==> src/rtl/comm_ctrl_pkg.sv <==
`default_nettype none
// ============================================================================
// Module   : comm_ctrl_pkg
// Summary  : State encoding and command/response characters for comm_ctrl.
// Revision : 1.0
// ============================================================================
package comm_ctrl_pkg;

  typedef enum logic [1:0] {
    S_IDLE  = 2'd0,
    S_TXMEM = 2'd1,
    S_RXMEM = 2'd2
  } state_e;

  localparam logic [7:0] c_CMD_PING     = "p";
  localparam logic [7:0] c_CMD_STATUS   = "s";
  localparam logic [7:0] c_CMD_READ     = "r";
  localparam logic [7:0] c_CMD_WRITE    = "w";
  localparam logic [7:0] c_CMD_EXEC     = "x";

  localparam logic [7:0] c_RSP_PING     = "P";
  localparam logic [7:0] c_RSP_OK       = "+";
  localparam logic [7:0] c_RSP_NOK      = "-";
  localparam logic [7:0] c_RSP_READ     = "R";
  localparam logic [7:0] c_RSP_WRITE    = "W";
  localparam logic [7:0] c_RSP_EXEC     = "X";
  localparam logic [7:0] c_RSP_BUSY     = "!";
  localparam logic [7:0] c_RSP_UNKNOWN  = "?";
  localparam logic [7:0] c_RSP_END      = "E";
  localparam logic [7:0] c_RSP_CSUM_ERR = "C";

  // Index width that stays legal (>= 1 bit) for a single-entry range.
  function automatic int idxWidth(input int n);
    return (n > 1) ? $clog2(n) : 1;
  endfunction

endpackage
`default_nettype wire

==> src/rtl/comm_ctrl_if.sv <==
`default_nettype none
// ============================================================================
// Module   : comm_ctrl_if
// Summary  : UART byte stream, memory override port and CPU control bundle.
// Revision : 1.0
// ============================================================================
interface comm_ctrl_if #(
  parameter int DATA_WIDTH = 16,
  parameter int ADDR_WIDTH = 16
);
  logic [7:0]            rx_data;
  logic                  rx_valid;
  logic                  tx_busy;
  logic [7:0]            tx_data;
  logic                  tx_valid;
  logic                  mem_override;
  logic                  mem_rnw;
  logic [ADDR_WIDTH-1:0] mem_addr;
  logic [DATA_WIDTH-1:0] mem_wdata;
  logic [DATA_WIDTH-1:0] mem_rdata;
  logic                  cpu_start;
  logic                  cpu_running;

  modport master (
    input  rx_data, rx_valid, tx_busy, mem_rdata, cpu_running,
    output tx_data, tx_valid, mem_override, mem_rnw, mem_addr, mem_wdata, cpu_start
  );

  modport slave (
    output rx_data, rx_valid, tx_busy, mem_rdata, cpu_running,
    input  tx_data, tx_valid, mem_override, mem_rnw, mem_addr, mem_wdata, cpu_start
  );
endinterface
`default_nettype wire

==> src/rtl/comm_ctrl_word_packer.sv <==
`default_nettype none
// ============================================================================
// Module   : comm_word_packer
// Summary  : Little-endian byte lane insert (assembly) and lane select.
// Revision : 1.0
// ============================================================================
module comm_word_packer
  import comm_ctrl_pkg::*;
#(
  parameter int DATA_WIDTH = 16
) (
  input  logic [idxWidth(DATA_WIDTH/8)-1:0] i_byteIdx,
  input  logic [DATA_WIDTH-1:0]             i_word,
  input  logic [7:0]                        i_byte,
  input  logic [DATA_WIDTH-1:0]             i_rdWord,
  output logic [DATA_WIDTH-1:0]             o_word,
  output logic [7:0]                        o_byte
);

  localparam int c_BYTES = DATA_WIDTH / 8;
  localparam int c_BIW   = idxWidth(c_BYTES);

  logic [7:0] w_lanes [c_BYTES];

  for (genvar l = 0; l < c_BYTES; l++) begin : g_lane
    assign w_lanes[l]       = i_rdWord[8*l +: 8];
    assign o_word[8*l +: 8] = (i_byteIdx == c_BIW'(l)) ? i_byte : i_word[8*l +: 8];
  end

  always_comb begin
    o_byte = 8'h00;
    for (int l = 0; l < c_BYTES; l++) begin
      if (i_byteIdx == c_BIW'(l)) begin
        o_byte = w_lanes[l];
      end
    end
  end

endmodule
`default_nettype wire

==> src/rtl/comm_ctrl.sv <==
`default_nettype none
// ============================================================================
// Module   : comm_ctrl
// Summary  : UART command controller: ping/status/exec plus bulk memory
//            read/write. Optional macro COMM_CTRL_CHECKSUM_EN adds an XOR
//            checksum terminator to memory transfers.
// Revision : 1.0
// ============================================================================
module comm_ctrl
  import comm_ctrl_pkg::*;
#(
  parameter int DATA_WIDTH = 16,
  parameter int MEM_DEPTH  = 32,
  parameter int ADDR_WIDTH = 16
) (
  input  logic        clk,
  input  logic        rst,
  comm_ctrl_if.master bus
);

  localparam int c_BYTES = DATA_WIDTH / 8;
  localparam int c_BIW   = idxWidth(c_BYTES);
  localparam int c_IW    = $clog2(MEM_DEPTH + 1);

  localparam logic [1:0] c_IDLE  = S_IDLE;
  localparam logic [1:0] c_TXMEM = S_TXMEM;
  localparam logic [1:0] c_RXMEM = S_RXMEM;

  logic [1:0]            r_state;
  logic [c_IW-1:0]       r_wordIdx;
  logic [c_BIW-1:0]      r_byteIdx;
  logic [DATA_WIDTH-1:0] r_shift;
  logic                  r_txValid;
  logic [7:0]            r_txData;
  logic                  r_memOverride;
  logic                  r_memRnw;
  logic [ADDR_WIDTH-1:0] r_memAddr;
  logic [DATA_WIDTH-1:0] r_memWdata;
  logic                  r_cpuStart;
`ifdef COMM_CTRL_CHECKSUM_EN
  logic [7:0]            r_csum;
`endif

  logic                  w_accept;
  logic                  w_lastByte;
  logic                  w_wordsDone;
  logic [c_IW-1:0]       w_wordIdxNext;
  logic [DATA_WIDTH-1:0] w_packedWord;
  logic [7:0]            w_rdByte;

  // A byte is only taken when the previous response has been handed over.
  assign w_accept      = bus.rx_valid && !r_txValid && !bus.tx_busy;
  assign w_lastByte    = (r_byteIdx == c_BIW'(c_BYTES - 1));
  assign w_wordsDone   = (r_wordIdx == c_IW'(MEM_DEPTH));
  assign w_wordIdxNext = r_wordIdx + c_IW'(1);

  comm_word_packer #(
    .DATA_WIDTH (DATA_WIDTH)
  ) u_packer (
    .i_byteIdx (r_byteIdx),
    .i_word    (r_shift),
    .i_byte    (bus.rx_data),
    .i_rdWord  (bus.mem_rdata),
    .o_word    (w_packedWord),
    .o_byte    (w_rdByte)
  );

  always_ff @(posedge clk) begin
    if (rst) begin
      r_state       <= c_IDLE;
      r_wordIdx     <= '0;
      r_byteIdx     <= '0;
      r_shift       <= '0;
      r_txValid     <= 1'b0;
      r_txData      <= 8'h00;
      r_memOverride <= 1'b0;
      r_memRnw      <= 1'b1;
      r_memAddr     <= '0;
      r_memWdata    <= '0;
      r_cpuStart    <= 1'b0;
`ifdef COMM_CTRL_CHECKSUM_EN
      r_csum        <= 8'h00;
`endif
    end else begin
      r_cpuStart <= 1'b0;
      r_memRnw   <= 1'b1;
      if (bus.tx_busy) begin
        r_txValid <= 1'b0;
      end

      if (w_accept) begin
        r_txValid <= 1'b1;
        case (r_state)
          c_IDLE: begin
            case (bus.rx_data)
              c_CMD_PING:   r_txData <= c_RSP_PING;
              c_CMD_STATUS: r_txData <= bus.cpu_running ? c_RSP_OK : c_RSP_NOK;
              c_CMD_READ, c_CMD_WRITE: begin
                r_txData      <= (bus.rx_data == c_CMD_READ) ? c_RSP_READ : c_RSP_WRITE;
                r_state       <= (bus.rx_data == c_CMD_READ) ? c_TXMEM : c_RXMEM;
                r_memOverride <= 1'b1;
                r_memAddr     <= '0;
                r_wordIdx     <= '0;
                r_byteIdx     <= '0;
`ifdef COMM_CTRL_CHECKSUM_EN
                r_csum        <= 8'h00;
`endif
              end
              c_CMD_EXEC: begin
                r_txData   <= bus.cpu_running ? c_RSP_BUSY : c_RSP_EXEC;
                r_cpuStart <= !bus.cpu_running;
              end
              default:      r_txData <= c_RSP_UNKNOWN;
            endcase
          end

          c_TXMEM: begin
            if (w_wordsDone) begin
`ifdef COMM_CTRL_CHECKSUM_EN
              r_txData      <= r_csum;
`else
              r_txData      <= c_RSP_END;
`endif
              r_state       <= c_IDLE;
              r_memOverride <= 1'b0;
              r_memAddr     <= '0;
              r_wordIdx     <= '0;
              r_byteIdx     <= '0;
            end else begin
              r_txData <= w_rdByte;
`ifdef COMM_CTRL_CHECKSUM_EN
              r_csum   <= r_csum ^ w_rdByte;
`endif
              // Address moves ahead early so read data is settled for the next byte.
              if (w_lastByte) begin
                r_byteIdx <= '0;
                r_wordIdx <= w_wordIdxNext;
                r_memAddr <= ADDR_WIDTH'(w_wordIdxNext);
              end else begin
                r_byteIdx <= r_byteIdx + c_BIW'(1);
              end
            end
          end

          c_RXMEM: begin
            if (w_wordsDone) begin
`ifdef COMM_CTRL_CHECKSUM_EN
              r_txData      <= (bus.rx_data == r_csum) ? c_RSP_END : c_RSP_CSUM_ERR;
`else
              r_txData      <= c_RSP_END;
`endif
              r_state       <= c_IDLE;
              r_memOverride <= 1'b0;
              r_memAddr     <= '0;
              r_wordIdx     <= '0;
              r_byteIdx     <= '0;
            end else begin
              r_shift <= w_packedWord;
`ifdef COMM_CTRL_CHECKSUM_EN
              r_csum  <= r_csum ^ bus.rx_data;
`endif
              if (w_lastByte) begin
                r_txData   <= c_RSP_NOK;
                r_memRnw   <= 1'b0;
                r_memWdata <= w_packedWord;
                r_memAddr  <= ADDR_WIDTH'(r_wordIdx);
                r_wordIdx  <= w_wordIdxNext;
                r_byteIdx  <= '0;
              end else begin
                r_txData   <= c_RSP_OK;
                r_byteIdx  <= r_byteIdx + c_BIW'(1);
              end
            end
          end

          default: begin
            r_txData      <= c_RSP_UNKNOWN;
            r_state       <= c_IDLE;
            r_memOverride <= 1'b0;
          end
        endcase
      end
    end
  end

  assign bus.tx_valid     = r_txValid;
  assign bus.tx_data      = r_txData;
  assign bus.mem_override = r_memOverride;
  assign bus.mem_rnw      = r_memRnw;
  assign bus.mem_addr     = r_memAddr;
  assign bus.mem_wdata    = r_memWdata;
  assign bus.cpu_start    = r_cpuStart;

endmodule
`default_nettype wire

==> src/flat_wrapper.sv <==
// flat-port wrapper written by rule: the top's interface ports become plain ports
module comm_ctrl_flat import comm_ctrl_pkg::*;
#(
  parameter int DATA_WIDTH = 16,
  parameter int MEM_DEPTH  = 32,
  parameter int ADDR_WIDTH = 16
)
  (clk, rst, bus_rx_data, bus_rx_valid, bus_tx_busy, bus_mem_rdata, bus_cpu_running, bus_tx_data, bus_tx_valid, bus_mem_override, bus_mem_rnw, bus_mem_addr, bus_mem_wdata, bus_cpu_start);
  comm_ctrl_if #(.DATA_WIDTH(DATA_WIDTH), .ADDR_WIDTH(ADDR_WIDTH)) bus_i ();
  input  logic clk;
  input  logic rst;
  input wire logic [$bits(bus_i.rx_data)-1:0] bus_rx_data;
  input wire logic [$bits(bus_i.rx_valid)-1:0] bus_rx_valid;
  input wire logic [$bits(bus_i.tx_busy)-1:0] bus_tx_busy;
  input wire logic [$bits(bus_i.mem_rdata)-1:0] bus_mem_rdata;
  input wire logic [$bits(bus_i.cpu_running)-1:0] bus_cpu_running;
  output wire logic [$bits(bus_i.tx_data)-1:0] bus_tx_data;
  output wire logic [$bits(bus_i.tx_valid)-1:0] bus_tx_valid;
  output wire logic [$bits(bus_i.mem_override)-1:0] bus_mem_override;
  output wire logic [$bits(bus_i.mem_rnw)-1:0] bus_mem_rnw;
  output wire logic [$bits(bus_i.mem_addr)-1:0] bus_mem_addr;
  output wire logic [$bits(bus_i.mem_wdata)-1:0] bus_mem_wdata;
  output wire logic [$bits(bus_i.cpu_start)-1:0] bus_cpu_start;
  assign bus_i.rx_data = bus_rx_data;
  assign bus_i.rx_valid = bus_rx_valid;
  assign bus_i.tx_busy = bus_tx_busy;
  assign bus_i.mem_rdata = bus_mem_rdata;
  assign bus_i.cpu_running = bus_cpu_running;
  assign bus_tx_data = bus_i.tx_data;
  assign bus_tx_valid = bus_i.tx_valid;
  assign bus_mem_override = bus_i.mem_override;
  assign bus_mem_rnw = bus_i.mem_rnw;
  assign bus_mem_addr = bus_i.mem_addr;
  assign bus_mem_wdata = bus_i.mem_wdata;
  assign bus_cpu_start = bus_i.cpu_start;
  comm_ctrl #(.DATA_WIDTH(DATA_WIDTH), .MEM_DEPTH(MEM_DEPTH), .ADDR_WIDTH(ADDR_WIDTH)) u_core (.clk(clk), .rst(rst), .bus(bus_i));
endmodule
==> config.mk <==
export PLATFORM = asap7
export DESIGN_NAME = comm_ctrl_flat
export DESIGN_NICKNAME = d
export VERILOG_FILES = /design/src/rtl/comm_ctrl_pkg.sv /design/src/rtl/comm_ctrl_if.sv /design/src/rtl/comm_ctrl_word_packer.sv /design/src/rtl/comm_ctrl.sv /design/src/flat_wrapper.sv
export SDC_FILE = /design/constraint.sdc
export NUM_CORES = 1
export LEC_CHECK = 0
export ABC_CLOCK_PERIOD_IN_PS = 200
export BUFFER_PORTS_ARGS = -buffer_cell BUFx2_ASAP7_75t_R
export CAP_MARGIN = 20
export CELL_PAD_IN_SITES_DETAIL_PLACEMENT = 1
export CELL_PAD_IN_SITES_GLOBAL_PLACEMENT = 2
export CORE_ASPECT_RATIO = 0.8
export CORE_UTILIZATION = 25
export CORNER = BC
export DETAILED_ROUTE_END_ITERATION = 8
export GPL_TIMING_DRIVEN = 0
export PLACE_DENSITY_LB_ADDON = 0.1
export SLEW_MARGIN = 40
export SYNTH_ARGS = -nofsm -noshare
export SYNTH_HDL_FRONTEND = slang
export SYNTH_HIERARCHICAL = 1
export SYNTH_MINIMUM_KEEP_SIZE = 0
export SYNTH_SLANG_ARGS = --single-unit
==> constraint.sdc <==
# times in ps, capacitances in fF
create_clock -name clk -period 200 [get_ports clk]
set_input_delay 20 -clock clk [delete_from_list [all_inputs] [get_ports clk]]
set_output_delay 20 -clock clk [all_outputs]
set_load 2 [all_outputs]
[Word-level counts from Yosys, hierarchy flattened]
Index checks and enable logic that the tools add are counted.
Word-level totals
  register bits after elaboration: 69
Cells by class
  eq/ne operators: 13
  bitwise operators: 5
  $add $sub $neg: 2
  reductions and logical operators: 19
  muxes and demuxes: 35
Operator list (number)
  16-bit two-way mux: 5
  16-bit one-hot mux with 3 select lines: 1
  8-bit by 7-bit equality test with 1-bit output, second input constant: 5
  8-bit two-way mux: 5
  8-bit one-hot mux with 4 select lines: 1
  8-bit one-hot mux with 3 select lines: 1
  6-bit two-way mux: 3
  6-bit one-hot mux with 2 select lines: 1
  3-bit two-way mux: 3
  3-bit by 1-bit != test with 1-bit output, second input constant: 3
  3-bit AND reduction: 3
  1-bit two-way mux: 8
  4-bit AND reduction: 2
  4-bit OR reduction: 2
  7-bit two-way mux: 1
  6-bit by 1-bit adder with 6-bit output, second input constant: 1
  6-bit equality test, second input constant: 1
  2-bit two-way mux: 3
  1-bit NOT: 5
  5-bit AND reduction: 1
  1-bit one-hot mux with 2 select lines: 2
  2-bit one-hot mux with 2 select lines: 1
  2-bit nonzero test: 2
  2-bit OR reduction: 2
  other kinds (9): 12

[Longest topological paths before layout]
Gate-level depths: netlist of run 1.
  depth after elaboration: 5
  depth in mapped cells: 8

[Modules after synthesis]
The synthesis of run 1 kept the hierarchy.
By module, submodules not included
  comm_ctrl: sequential area each 17.204 µm², instances 1, cells an instance 388, area each 47.706 µm²
  comm_word_packer: sequential area each 0.000 µm², instances 1, cells an instance 53, area each 5.030 µm²

[Worst setup path before layout of run 1]
No wires, ideal clock.
  path kind: flip-flop to flip-flop
  start point: register u_core.r_wordIdx[2]
  end point: register u_core.r_memAddr[5] (netlist: u_core/bus.mem_addr[5])
  setup time: 15.3 ps
  cell stages (with the launch flop): 9
  required time: 184.7 ps
  period minus slack after synthesis: 206.4 ps
  buffers on the path: 3
  data arrival time: 191.1 ps
  setup slack: -6.4 ps
  cell sequence: DFFHQNx1 -> BUFx6f -> AND4x1 -> AND3x2 -> BUFx6f -> OR3x1 -> BUFx6f -> AND4x1 -> AO221x2
On the way
  longest elaborated chain between the ends: 4
  elaborated cells between the ends (all ways): 9
RTL lines
  start: declaration: RTL line comm_ctrl.sv:30  | logic [c_IW-1:0] r_wordIdx;
  start signal: assignment: RTL line comm_ctrl.sv:137  | r_wordIdx <= w_wordIdxNext;
  start signal: assignment: RTL line comm_ctrl.sv:167  | r_wordIdx <= w_wordIdxNext;
  6-bit by 1-bit adder with 6-bit output: RTL line comm_ctrl.sv:55  | assign w_wordIdxNext = r_wordIdx + c_IW'(1);
  16-bit two-way mux: RTL line comm_ctrl.sv:135  | if (w_lastByte) begin
  16-bit two-way mux: RTL line comm_ctrl.sv:118  | if (w_wordsDone) begin
  16-bit one-hot mux with 3 select lines: RTL line comm_ctrl.sv:93  | case (r_state)
  end signal: assignment: RTL line comm_ctrl.sv:138  | r_memAddr <= ADDR_WIDTH'(w_wordIdxNext);
  end signal: assignment: RTL line comm_ctrl.sv:166  | r_memAddr <= ADDR_WIDTH'(r_wordIdx);
  end: declaration: RTL line comm_ctrl.sv:37  | logic [ADDR_WIDTH-1:0] r_memAddr;
Parallel ways exist; a longest one is shown, timed or not. The select of a mux whose other input is x is not followed.
A chain may end at the register's enable or synchronous reset.

[Final worst setup path of run 1]
  start point: register u_core.r_wordIdx[2]
  end point: register u_core.r_memAddr[0] (netlist: u_core/bus.mem_addr[0])
On the way
  longest elaborated chain between the ends: 3
  elaborated cells between the ends (all ways): 7
RTL lines
  6-bit equality test *: RTL line comm_ctrl.sv:54  | assign w_wordsDone = (r_wordIdx == c_IW'(MEM_DEPTH));
  3-bit by 1-bit != test with 1-bit output (no line) (tied with other cells)
  5-bit AND reduction (no line) or 16-bit one-hot mux with 3 select lines (tied branches)
Mark *: on every way between the ends. The rest lies on a longest branch, timed or not.

==> results of run 1 <==
worst max-delay path: stages (launching register included):
cell and delay [ps]:
DFFHQNx1 47, AND4x1 28, AND3x2 24, BUFx6f 14
OR3x1 16, BUFx6f 16, NAND3x2 10, BUFx6f 17
AOI211x1 10
placed cells by master (no fill, tap or decap), types with 7 or more instances in the layout:
| cell | netlist | final |
|---|---|---|
| BUFx2 | 30 | 91 |
| OR3x1 | 12 | 12 |
| AOI211x1 | 7 | 7 |
| AND2x2 | 30 | 30 |
| OR4x1 | 7 | 7 |
| BUFx6f | 6 | 12 |
| AOI21x1 | 7 | 7 |
| DFFHQNx1 | 59 | 56 |
| TIELOx1 | 1 | 10 |
| BUFx3 | 7 | 26 |
| BUFx4 | 0 | 9 |
| NAND2x1 | 42 | 41 |
| AND4x1 | 11 | 11 |
| AO21x2 | 20 | 20 |
| OA21x2 | 10 | 10 |
| AND3x1 | 9 | 9 |
| NOR2x1 | 10 | 10 |
| INVx1 | 68 | 66 |
| AO21x1 | 17 | 17 |
| OA211x2 | 39 | 39 |
registers in the layout (all words and copies together), names as in the netlist:
name / count
u_core/r_state: 2
u_core/r_shift: 16
u_core/bus.mem_wdata: 16
u_core/r_byteIdx: 1
u_core/bus.mem_rnw: 1
u_core/bus.mem_override: 1
u_core/bus.cpu_start: 1
u_core/r_wordIdx: 6
u_core/bus.mem_addr: 6
u_core/bus.tx_valid: 1
u_core/bus.tx_data: 8
layer usage:
layer	share of wire, %	wire [um]	vias to the layer above	track usage [%]
M4	6.5	101	46	2.45
M5	2.6	41	0	1.87
M6	0	0	0	0
M1	-	-	1691	-
M7	0	0	-	0
M3	40	616	170	11.0
M2	51	793	2351	19.0
synthesized netlist by cell type (2+ instances only):
master	count
OAI21x1	3
DFFHQNx1	59
OR3x1	12
OA211x2	39
NAND3x1	4
BUFx3	7
OR5x1	5
AOI21x1	7
OR2x2	5
AO21x2	20
AND3x1	9
OR4x1	7
AO32x1	3
XOR2x2	3
BUFx6f	6
XNOR2x2	2
OA22x2	4
INVx1	68
OA21x2	10
AO21x1	17
AND4x1	11
AOI211x1	7
NAND2x1	42
AOI221x1	5
AND2x2	30
BUFx2	30
NOR2x1	10
AO221x1	2
AND5x1	3
cell families after synthesis:
family | share of synthesized area, %
and+or+nand+nor | 25.6
AOI/OAI and AO/OA | 27.1
buffers and inverters | 13.1
DFF | 32.6
xor gates and xnor gates | 1.52
other | 0.0829
final cells by class:
type / count / share of cell area, %
Inverter: 70 / 4.88
Tap cell: 94 / 4.23
Buffer: 42 / 6.05
Clock buffer: 14 / 3.03
Timing Repair Buffer: 85 / 10.2
Tie cell: 10 / 0.674
Clock inverter: 2 / 0.225
Multi-Input combinational cell: 267 / 44.2
Sequential cell: 59 / 26.6
timing repair:
action	4_1_cts	5_1_grt
cloned	0	2
setup buffers	12	7
resized for setup	9	19
setup endpoints to repair	49	40
endpoints found under the hold margin	2	0
pin swaps	2	5
hold buffers	3	0
power groups by stage:
stage	logic, mW	clock network (mW)	registers, mW
4_1_cts	0.0921	0.444	0.451
3_5_place_dp	0.0905	0	0.467
3_3_place_gp	0.0901	0	0.467
5_1_grt	0.0990	0.459	0.451
6_report	0.0935	0.436	0.451
2_1_floorplan	0.0589	0	0.467
stage by stage:
step	hold slack (ps)	util [%]
floorplan	29.3	-
global placement	40.6	29.4
detailed placement	40.5	29.4
CTS	2.24	31.1
global route	2.59	31.6
finish	4.21	31.6
how the worst max path moves through the flow:
stage                                           to                              from  depth (start not counted)
6_report       u_core/bus.mem_addr[0]$_SDFFE_PP0P_  u_core/r_wordIdx[2]$_SDFFE_PP0P_                          8
3_5_place_dp    u_core/bus.tx_data[1]$_SDFFE_PP0P_     u_core/r_byteIdx$_SDFFE_PP0P_                          7
3_3_place_gp    u_core/bus.tx_data[1]$_SDFFE_PP0P_     u_core/r_byteIdx$_SDFFE_PP0P_                          7
4_1_cts        u_core/bus.mem_addr[5]$_SDFFE_PP0P_  u_core/r_wordIdx[3]$_SDFFE_PP0P_                          8
5_1_grt        u_core/bus.mem_addr[0]$_SDFFE_PP0P_  u_core/r_wordIdx[2]$_SDFFE_PP0P_                          8
2_1_floorplan  u_core/bus.mem_addr[5]$_SDFFE_PP0P_  u_core/r_wordIdx[2]$_SDFFE_PP0P_                          8
==> flow_summary.toml, run 1 <==
[critical_path]
path_max_fanout = 5
crit_type = "flip-flop to flip-flop"
regToRegEndpoint = "u_core/bus.mem_addr[0]$_SDFFE_PP0P_"
timing.reg2reg.worst_path_depth = 8
reg2reg_setup_slack_ps = 0.6
worst-endpoint-arrival_ps = 234
critical_path.reg2reg.startpoint = "u_core/r_wordIdx[2]$_SDFFE_PP0P_"
timing.critical_path.required_ps = 235
cp-end-kind = "flip-flop"
worst_setup_path_start_kind = "flip-flop"

[clocking]
h-tree-depth = 3
clk-insertion-delay-late_ps = 47
cts_tree = "built"
tritoncts.num_buffers = 9
cts_sinks = 59
clock_tree_root_driver_cell = "BUFx4"
clock_path_buffers = 2
clk_pin_slew_worst_paths_ps = 17

[pwr]
vdd_drop_max_v = 0.00538
clock_power_share_pct = 44.5
power.sequential.fraction_pct = 46.0
combinational_share_of_power_pct = 9.5
net_switching_share_of_the_total_power_pct = 23.7
internal_power_mw = 0.748
power.static_leakage_nw = 45.7
switchingPower_mw = 0.233
p_total_mw = 0.981
cellPowerDensity_mw_per_mm2 = 15100

[placed_design]
gpl.final_weighted_congestion = 0.548
placement.cell_area_sq_um = 60.4
dpl.cell_count = 606
dpl_worst_slack_ps = -21.2
detailedPlacementHpwl_um = 1150
placement.io_buffers = 62

[sta]
final-max-slew-violation-count = 0
finalCritPeriodShare_pct = 99.7
maxClockFrequency_ghz = 5.01
worstMarginPinSlew_ps = 66.9
timing.setup.tns_ps = 0
timing.max_slew.rel_slack_pct = 79.1
grt_setup_unrepaired = "true"
finalWorstSetupSlack_ps = 0.574
timing.final.crit_period_ps = 199
timing.final.hold_violations = 0
finClkSkew_ps = 2.76
setup_violations = 0

[global_routing]
grt_first_pass_wirelength_um = 2320
grt_usage_pct = 6.95
first_global_vias = 4123
grt.overflow.total = 0
grt_start_max_net_pins = 11

[synthesis]
syn_area_sq_um = 52.7
synth-async-reset-ratio_pct = 0
ys_top_cells_by_area = "DFFHQNx1 (33%), OA211x2 (8.6%), NAND2x1 (7.0%)"
synth.ff_latch_count = 59
post_synth_inst_count = 441
seq_total_area_yosys_pct = 32.6
synth.yosys.warnings = 34
synth_largest_type_area_fraction_pct = 32.6
dominantRegCellSynth = "DFFHQNx1"
netlist-cell-type-count = 40
avgSynthCellArea_sq_um = 0.120
dominant_cell_type_by_area_after_synthesis = "DFFHQNx1"

[cells_and_area]
stdcell_count = 643
areaGrowthSynthToFinish_pct = 23.0
layout.area.seq_sq_um = 17.2
final_layout_size_suffix_gt1_share_pct = 49.2
nets = 573
fill_cells = 1217
area_of_the_multi_input_gates_sq_um = 28.6
layout.cell_area.non_filler_sq_um = 64.9
num_antenna_cells = 0

[floorplanning]
start_util_pct = 25.7
design.portCount = 73
core-area_sq_um = 206
placement_rows = 47
dieHeight_um = 15.0
die-area_sq_um = 273
die_w_um = 18.2

[drt]
detail_route.wl_per_cell_um = 2.41
drt-total-wl_um = 1550
initialDrtViolationCount = 51
via_to_cell_ratio = 6.62
detail-route-antenna-nets = 0
vias = 4258
drcViolationCount = 0
drtPass1Iterations = 4

[min_path]
hold_path.startpoint = "bus_cpu_running"
worst_hold_endpoint = "u_core/bus.cpu_start$_SDFF_PP0_"
min_path_cells = 4
worstHoldPathType = "input port to flip-flop"

[run_status]
run_status = "finished, final reports clean"

[job]
max-cap-violations = 0
Power figures use the tool's default switching activity.
==> inputs of run 2 (changes only) <==
--- a/config.mk
+++ b/config.mk
@@ -6,14 +6,14 @@
 export NUM_CORES = 1
 export LEC_CHECK = 0
 export ABC_CLOCK_PERIOD_IN_PS = 200
-export BUFFER_PORTS_ARGS = -buffer_cell BUFx2_ASAP7_75t_R
 export CAP_MARGIN = 20
-export CELL_PAD_IN_SITES_DETAIL_PLACEMENT = 1
-export CELL_PAD_IN_SITES_GLOBAL_PLACEMENT = 2
+export CELL_PAD_IN_SITES_DETAIL_PLACEMENT = 0
+export CELL_PAD_IN_SITES_GLOBAL_PLACEMENT = 1
 export CORE_ASPECT_RATIO = 0.8
 export CORE_UTILIZATION = 25
 export CORNER = BC
 export DETAILED_ROUTE_END_ITERATION = 8
+export DONT_BUFFER_PORTS = 1
 export GPL_TIMING_DRIVEN = 0
 export PLACE_DENSITY_LB_ADDON = 0.1
 export SLEW_MARGIN = 40
==> run 2 against run 1 <==
  * Hold slack worse by 0.090 ps
  * Die area unchanged
  * Clock power down 16%
  * Setup slack better by 0.24 ps
  * Critical endpoint is now u_core/bus.mem_addr[5]$_SDFFE_PP0P_
  * Critical path type unchanged
  * Sequential power about the same
  * Final cell count down 8.4%
  * Clock skew down 0.43 ps
  * First-iteration DRC count down 12%
  * Global-route usage down 0.34 points
  * Non-clock buffer count down 53
  * Critical path depth down 1
==> flow_summary.toml, run 2 (synthesized netlist as in run 1, its figures left out) <==
[sta]
worstMarginPinSlew_ps = 67.2
finalWorstSetupSlack_ps = 0.815
hold_ws_ps = 4.13
timing.final.crit_period_ps = 199
finClkSkew_ps = 2.33
final-max-slew-violation-count = 0
timing.final.hold_violations = 0
timing.max_slew.rel_slack_pct = 79.0
finalCritPeriodShare_pct = 99.6
setup_violations = 0
grt_setup_unrepaired = "true"
maxClockFrequency_ghz = 5.02

[cells_and_area]
nets = 520
layout.cell_area.non_filler_sq_um = 60.4
num_antenna_cells = 0
stdcell_count = 589
areaGrowthSynthToFinish_pct = 14.6
most-common-layout-cells = "INVx1 (66), DFFHQNx1 (56), BUFx2 (44), NAND2x1 (41), OA211x2 (39)"
mostFrequentLayoutCell = "INVx1"
final_layout_size_suffix_gt1_share_pct = 43.6

[floorplanning]
placement_rows = 47
dieHeight_um = 15.0
design.portCount = 73
die_w_um = 18.2
start_util_pct = 25.7
core-area_sq_um = 206
die-area_sq_um = 273

[critical_path]
regToRegEndpoint = "u_core/bus.mem_addr[5]$_SDFFE_PP0P_"
reg2reg_setup_slack_ps = 0.8
path_max_fanout = 5
worst_setup_path_start_kind = "flip-flop"
crit_type = "flip-flop to flip-flop"
critical_path.cell_chain = "AND4x1, AND3x2, BUFx6f, OR3x1, BUFx6f, AND4x1, AO221x2"
critical_path.reg2reg.startpoint = "u_core/r_wordIdx[4]$_SDFFE_PP0P_"
timing.reg2reg.worst_path_depth = 7
cp-end-kind = "flip-flop"
timing.critical_path.required_ps = 239
crit_slowest_cell = "DFFHQNx2"
worst-endpoint-arrival_ps = 238
timing.critical_path.slowest_cell_delay_ps = 45

[global_routing]
grt_first_pass_wirelength_um = 2180
first_global_vias = 3708
grt.overflow.total = 0
grt_usage_pct = 6.61
grt_start_max_net_pins = 11

[drt]
detailroute.wirelength.m4_um = 140
via_to_cell_ratio = 7.00
m3_length_um = 559
vias = 4124
detail-route-antenna-nets = 0
initialDrtViolationCount = 45
m2_routed_wirelength_after_detailed_routing_um = 748
detail_route.wl_per_cell_um = 2.54
drt-total-wl_um = 1500
drcViolationCount = 0
drtPass1Iterations = 4

[pwr]
p_total_mw = 0.895
vdd_drop_max_v = 0.00360
cellPowerDensity_mw_per_mm2 = 14800
power.static_leakage_nw = 41.6

[placed_design]
placement.cell_area_sq_um = 55.9
dpl.cell_count = 544
placement.io_buffers = 0
gpl.final_weighted_congestion = 0.553
detailedPlacementHpwl_um = 1080
dpl_worst_slack_ps = -21.6

[min_path]
min_path_cells = 3
hold_path.startpoint = "bus_cpu_running"
worst_hold_endpoint = "u_core/bus.tx_data[3]$_SDFFE_PP0P_"
worstHoldPathType = "input port to flip-flop"

[clocking]
clk_pin_slew_worst_paths_ps = 15
cts_tree = "built"
clock_path_buffers = 2
tritoncts.num_buffers = 9
cts_sinks = 59
clock_tree_root_driver_cell = "BUFx4"
clk-insertion-delay-late_ps = 47
h-tree-depth = 3

[run_status]
run_status = "finished, final reports clean"

[job]
max-cap-violations = 0
-- run 2: cell types whose count changed in the layout (fill, tap and decap cells not counted) --
cell	before	now
BUFx24	1	0
BUFx6f	12	11
BUFx2	91	44
INVx5	0	1
BUFx3	26	20
-- run 2: worst max-delay path: cells and delay by family, from the launching register on --
| kind | cells | cell delay, ps |
|---|---|---|
| and+or+nand+nor | 4 | 90 |
| DFF | 1 | 45 |
| buffers and inverters | 2 | 31 |
| AOI/OAI and AO/OA | 1 | 24 |
-- run 2: worst max-delay path by stage --
stage               depth (start not counted)  slack [ps]                                     to                        startpoint
floorplan                                   8          -6    u_core/bus.mem_addr[5]$_SDFFE_PP0P_  u_core/r_wordIdx[2]$_SDFFE_PP0P_
global placement                            7         -21     u_core/bus.tx_data[1]$_SDFFE_PP0P_     u_core/r_byteIdx$_SDFFE_PP0P_
detailed placement                          7         -22  u_core/bus.mem_wdata[12]$_SDFFE_PP0P_    u_core/r_state[1]$_SDFFE_PP0P_
CTS                                         8          -1    u_core/bus.mem_addr[5]$_SDFFE_PP0P_  u_core/r_wordIdx[3]$_SDFFE_PP0P_
global route                                5          -4          u_core/r_byteIdx$_SDFFE_PP0P_  u_core/r_wordIdx[0]$_SDFFE_PP0P_
finish                                      7         0.8    u_core/bus.mem_addr[5]$_SDFFE_PP0P_  u_core/r_wordIdx[4]$_SDFFE_PP0P_
-- run 2: metrics by stage --
stage	util [%]	TNS [ps]
floorplan	-	-7.40
global placement	27.2	-618
detailed placement	27.2	-607
CTS	29.1	-0.999
global route	29.4	-20.9
finish	29.4	0
-- run 2: where the power goes --
| part | internal [mW] | switching (mW) | total, mW |
|---|---|---|---|
| logic | 0.0319 | 0.0442 | 0.0761 |
| clock network | 0.189 | 0.178 | 0.368 |
| registers | 0.449 | 0.00265 | 0.451 |
-- run 2: timing repair --
action                                 CTS  global route
setup endpoints to repair               49            36
setup buffers                           10             4
resized for setup                       11            14
endpoints found under the hold margin   22             0
hold buffers                            16             0
gates cloned                             0             2
pin swaps                                2             5
-- run 2: cell type report --
cell class | instances | area (sq um)
buffer | 42 | 3.88
clock buffer | 12 | 1.46
clock inverter | 3 | 0.248
fill | 1004 | 145
inverter | 70 | 3.16
multi-input combinational | 267 | 28.6
sequential | 59 | 17.2
tap | 94 | 2.74
tie | 10 | 0.437
timing repair buffer | 32 | 2.61
-- run 2: metal layers --
layer / vias up / track usage [%] / part of all wire (%)
M7: - / 0 / 0
M6: 0 / 0 / 0
M5: 0 / 2.11 / 3.1
M4: 42 / 2.64 / 9.4
M3: 262 / 10.1 / 37
M2: 2236 / 17.9 / 50
M1: 1584 / - / -
==> inputs of run 3 (changes only) <==
--- a/config.mk
+++ b/config.mk
@@ -7,15 +7,12 @@
 export LEC_CHECK = 0
 export ABC_CLOCK_PERIOD_IN_PS = 200
 export CAP_MARGIN = 20
-export CELL_PAD_IN_SITES_DETAIL_PLACEMENT = 0
-export CELL_PAD_IN_SITES_GLOBAL_PLACEMENT = 1
 export CORE_ASPECT_RATIO = 0.8
 export CORE_UTILIZATION = 25
 export CORNER = BC
 export DETAILED_ROUTE_END_ITERATION = 8
 export DONT_BUFFER_PORTS = 1
 export GPL_TIMING_DRIVEN = 0
-export PLACE_DENSITY_LB_ADDON = 0.1
 export SLEW_MARGIN = 40
 export SYNTH_ARGS = -nofsm -noshare
 export SYNTH_HDL_FRONTEND = slang
==> run 3 against run 2 <==
  * Cell area up 1.5%
  * Non-clock buffer count is 2 higher
  * Combinational power grew 0.9%
  * Via count grew 1.8%
  * Setup slack improved by 2.4 ps
  * Register-to-register slack improved by 2 ps
  * Critical path type unchanged
  * Global-route usage decreased by 0.49 points
  * Utilization up 0.45 points
  * Largest cell class unchanged
==> flow_summary.toml, run 3 (synthesized netlist as in run 1, its figures left out) <==
[cells_and_area]
utilization_pct = 29.9
num_antenna_cells = 0
areaGrowthSynthToFinish_pct = 16.4
area_of_the_multi_input_gates_sq_um = 28.6
nets = 522
most-common-layout-cells = "INVx1 (66), DFFHQNx1 (57), BUFx2 (42), NAND2x1 (41), OA211x2 (39)"
layout.area.seq_sq_um = 17.2
mostFrequentLayoutCell = "INVx1"
final_layout_size_suffix_gt1_share_pct = 43.8
fill_cells = 915

[job]
max-cap-violations = 0

[critical_path]
cp_num_buf_inv = 3
crit_family = "compound AO/OA/AOI/OAI gates"
cp-end-kind = "flip-flop"
timing.reg2reg.worst_path_depth = 7
critical_path.cell_chain = "INVx3, INVx3, BUFx3, AO21x2, OA22x2, OA211x2, OA21x2"
path_max_fanout = 10
timing.critical_path.mode_cell = "INVx3"
timing.critical_path.slowest_cell_delay_ps = 51
crit_type = "flip-flop to flip-flop"
worst-endpoint-arrival_ps = 239
worst_setup_path_start_kind = "flip-flop"
crit_slowest_cell = "DFFHQNx2"
timing.critical_path.required_ps = 242
worst-path-stages = 7

[sta]
timing.final.hold_violations = 0
hold_ws_ps = 2.48
timing.final.crit_period_ps = 197
worstMarginPinSlew_ps = 64.3
finalCritPeriodShare_pct = 98.4
final-max-slew-violation-count = 0
maxClockFrequency_ghz = 5.08
timing.max_slew.rel_slack_pct = 79.9
finClkSkew_ps = 2.83
timing.setup.tns_ps = 0
setup_violations = 0

[floorplanning]
core-area_sq_um = 206
start_util_pct = 25.7
placement_rows = 47
die-area_sq_um = 273
design.portCount = 73
dieHeight_um = 15.0
die_w_um = 18.2

[drt]
vias = 4200
drtPass1Iterations = 4
via_to_cell_ratio = 7.09
drcViolationCount = 0
detail-route-antenna-nets = 0
detail_route.wl_per_cell_um = 2.36
initialDrtViolationCount = 95
drt-total-wl_um = 1400

[min_path]
worstHoldPathType = "input port to flip-flop"
min_path_cells = 3

[pwr]
internal_power_mw = 0.807
power.sequential.fraction_pct = 43.4
vdd_drop_max_v = 0.00393
power.static_leakage_nw = 42.6
cellPowerDensity_mw_per_mm2 = 16900
net_switching_share_of_the_total_power_pct = 22.4
clock_power_share_pct = 49.2
combinational_share_of_power_pct = 7.4
switchingPower_mw = 0.233

[clocking]
tritoncts.num_buffers = 9
clk-insertion-delay-late_ps = 46
clock_tree_root_driver_cell = "BUFx4"
cts_tree = "built"
h-tree-depth = 3
clk_pin_slew_worst_paths_ps = 17
cts_sinks = 59
clock_path_buffers = 2

[global_routing]
grt_usage_pct = 6.12
grt_first_pass_wirelength_um = 2080
first_global_vias = 3828
grt.overflow.total = 0
grt_start_max_net_pins = 12

[placed_design]
detailedPlacementHpwl_um = 1030
placement.io_buffers = 0
gpl.final_weighted_congestion = 0.531

[run_status]
run_status = "finished, final reports clean"
## run 3: final cells by class
| class | count | share of cell area [%] |
|---|---|---|
| repair buffers | 34 | 4.66 |
| clock buffers | 14 | 3.87 |
| tie cells | 10 | 0.713 |
| well taps | 94 | 4.47 |
| plain buffers | 42 | 6.08 |
| clock inverters | 2 | 0.309 |
| flip-flops and latches | 59 | 28.1 |
| multi-input cells | 267 | 46.7 |
| inverters | 70 | 5.13 |
## run 3: metrics by stage
stage	instances	power, mW	setup WS, ps	instance area [sq um]
3_5_place_dp	544	0.534	-20.1	55.9
6_report	592	1.04	3.26	61.4
4_1_cts	582	1.04	-1.55	60.3
2_1_floorplan	450	0.526	-6.40	53.1
5_1_grt	592	1.06	-0.185	61.4
3_3_place_gp	544	0.534	-18.9	55.9
## run 3: worst register-to-register path, delay by kind of cell, from the launching register on
family          cells  stage delay [ps]
compound gates      4               86
buf+inv             3               57
flops               1               51
## run 3: path summary, 6_finish.rpt
check	startpoint	slack [ps]	to
min	rst	2	u_core/r_wordIdx[2]$_SDFFE_PP0P_
max	u_core/r_byteIdx$_SDFFE_PP0P_	3	u_core/bus.tx_data[1]$_SDFFE_PP0P_
min reg2reg	u_core/bus.mem_addr[0]$_SDFFE_PP0P_	41	u_core/bus.mem_addr[0]$_SDFFE_PP0P_
max reg2reg	u_core/r_byteIdx$_SDFFE_PP0P_	3	u_core/bus.tx_data[1]$_SDFFE_PP0P_
## run 3: power by group through the flow
stage	clock (mW)	sequential (mW)	combinational, mW
after floorplan	0	0.467	0.0589
after global placement	0	0.467	0.0661
after detailed placement	0	0.467	0.0668
after CTS	0.515	0.451	0.0741
after global routing	0.528	0.451	0.0806
final	0.512	0.451	0.0768
## run 3: what timing repair did
action,in CTS,in global routing
endpoints found under the setup margin,47,31
setup buffers,7,10
hold buffers,15,0
endpoints found under the hold margin,22,0
resized for setup,8,13
pin swaps,2,6
cloned,0,2
## run 3: routing by layer
layer,global-route usage [%],routed length (um),up-vias
M1,-,-,1589
M2,14.4,557,2244
M3,11.1,618,307
M4,2.51,162,60
M5,2.04,58,0
M6,0,0,0
M7,0,0,-
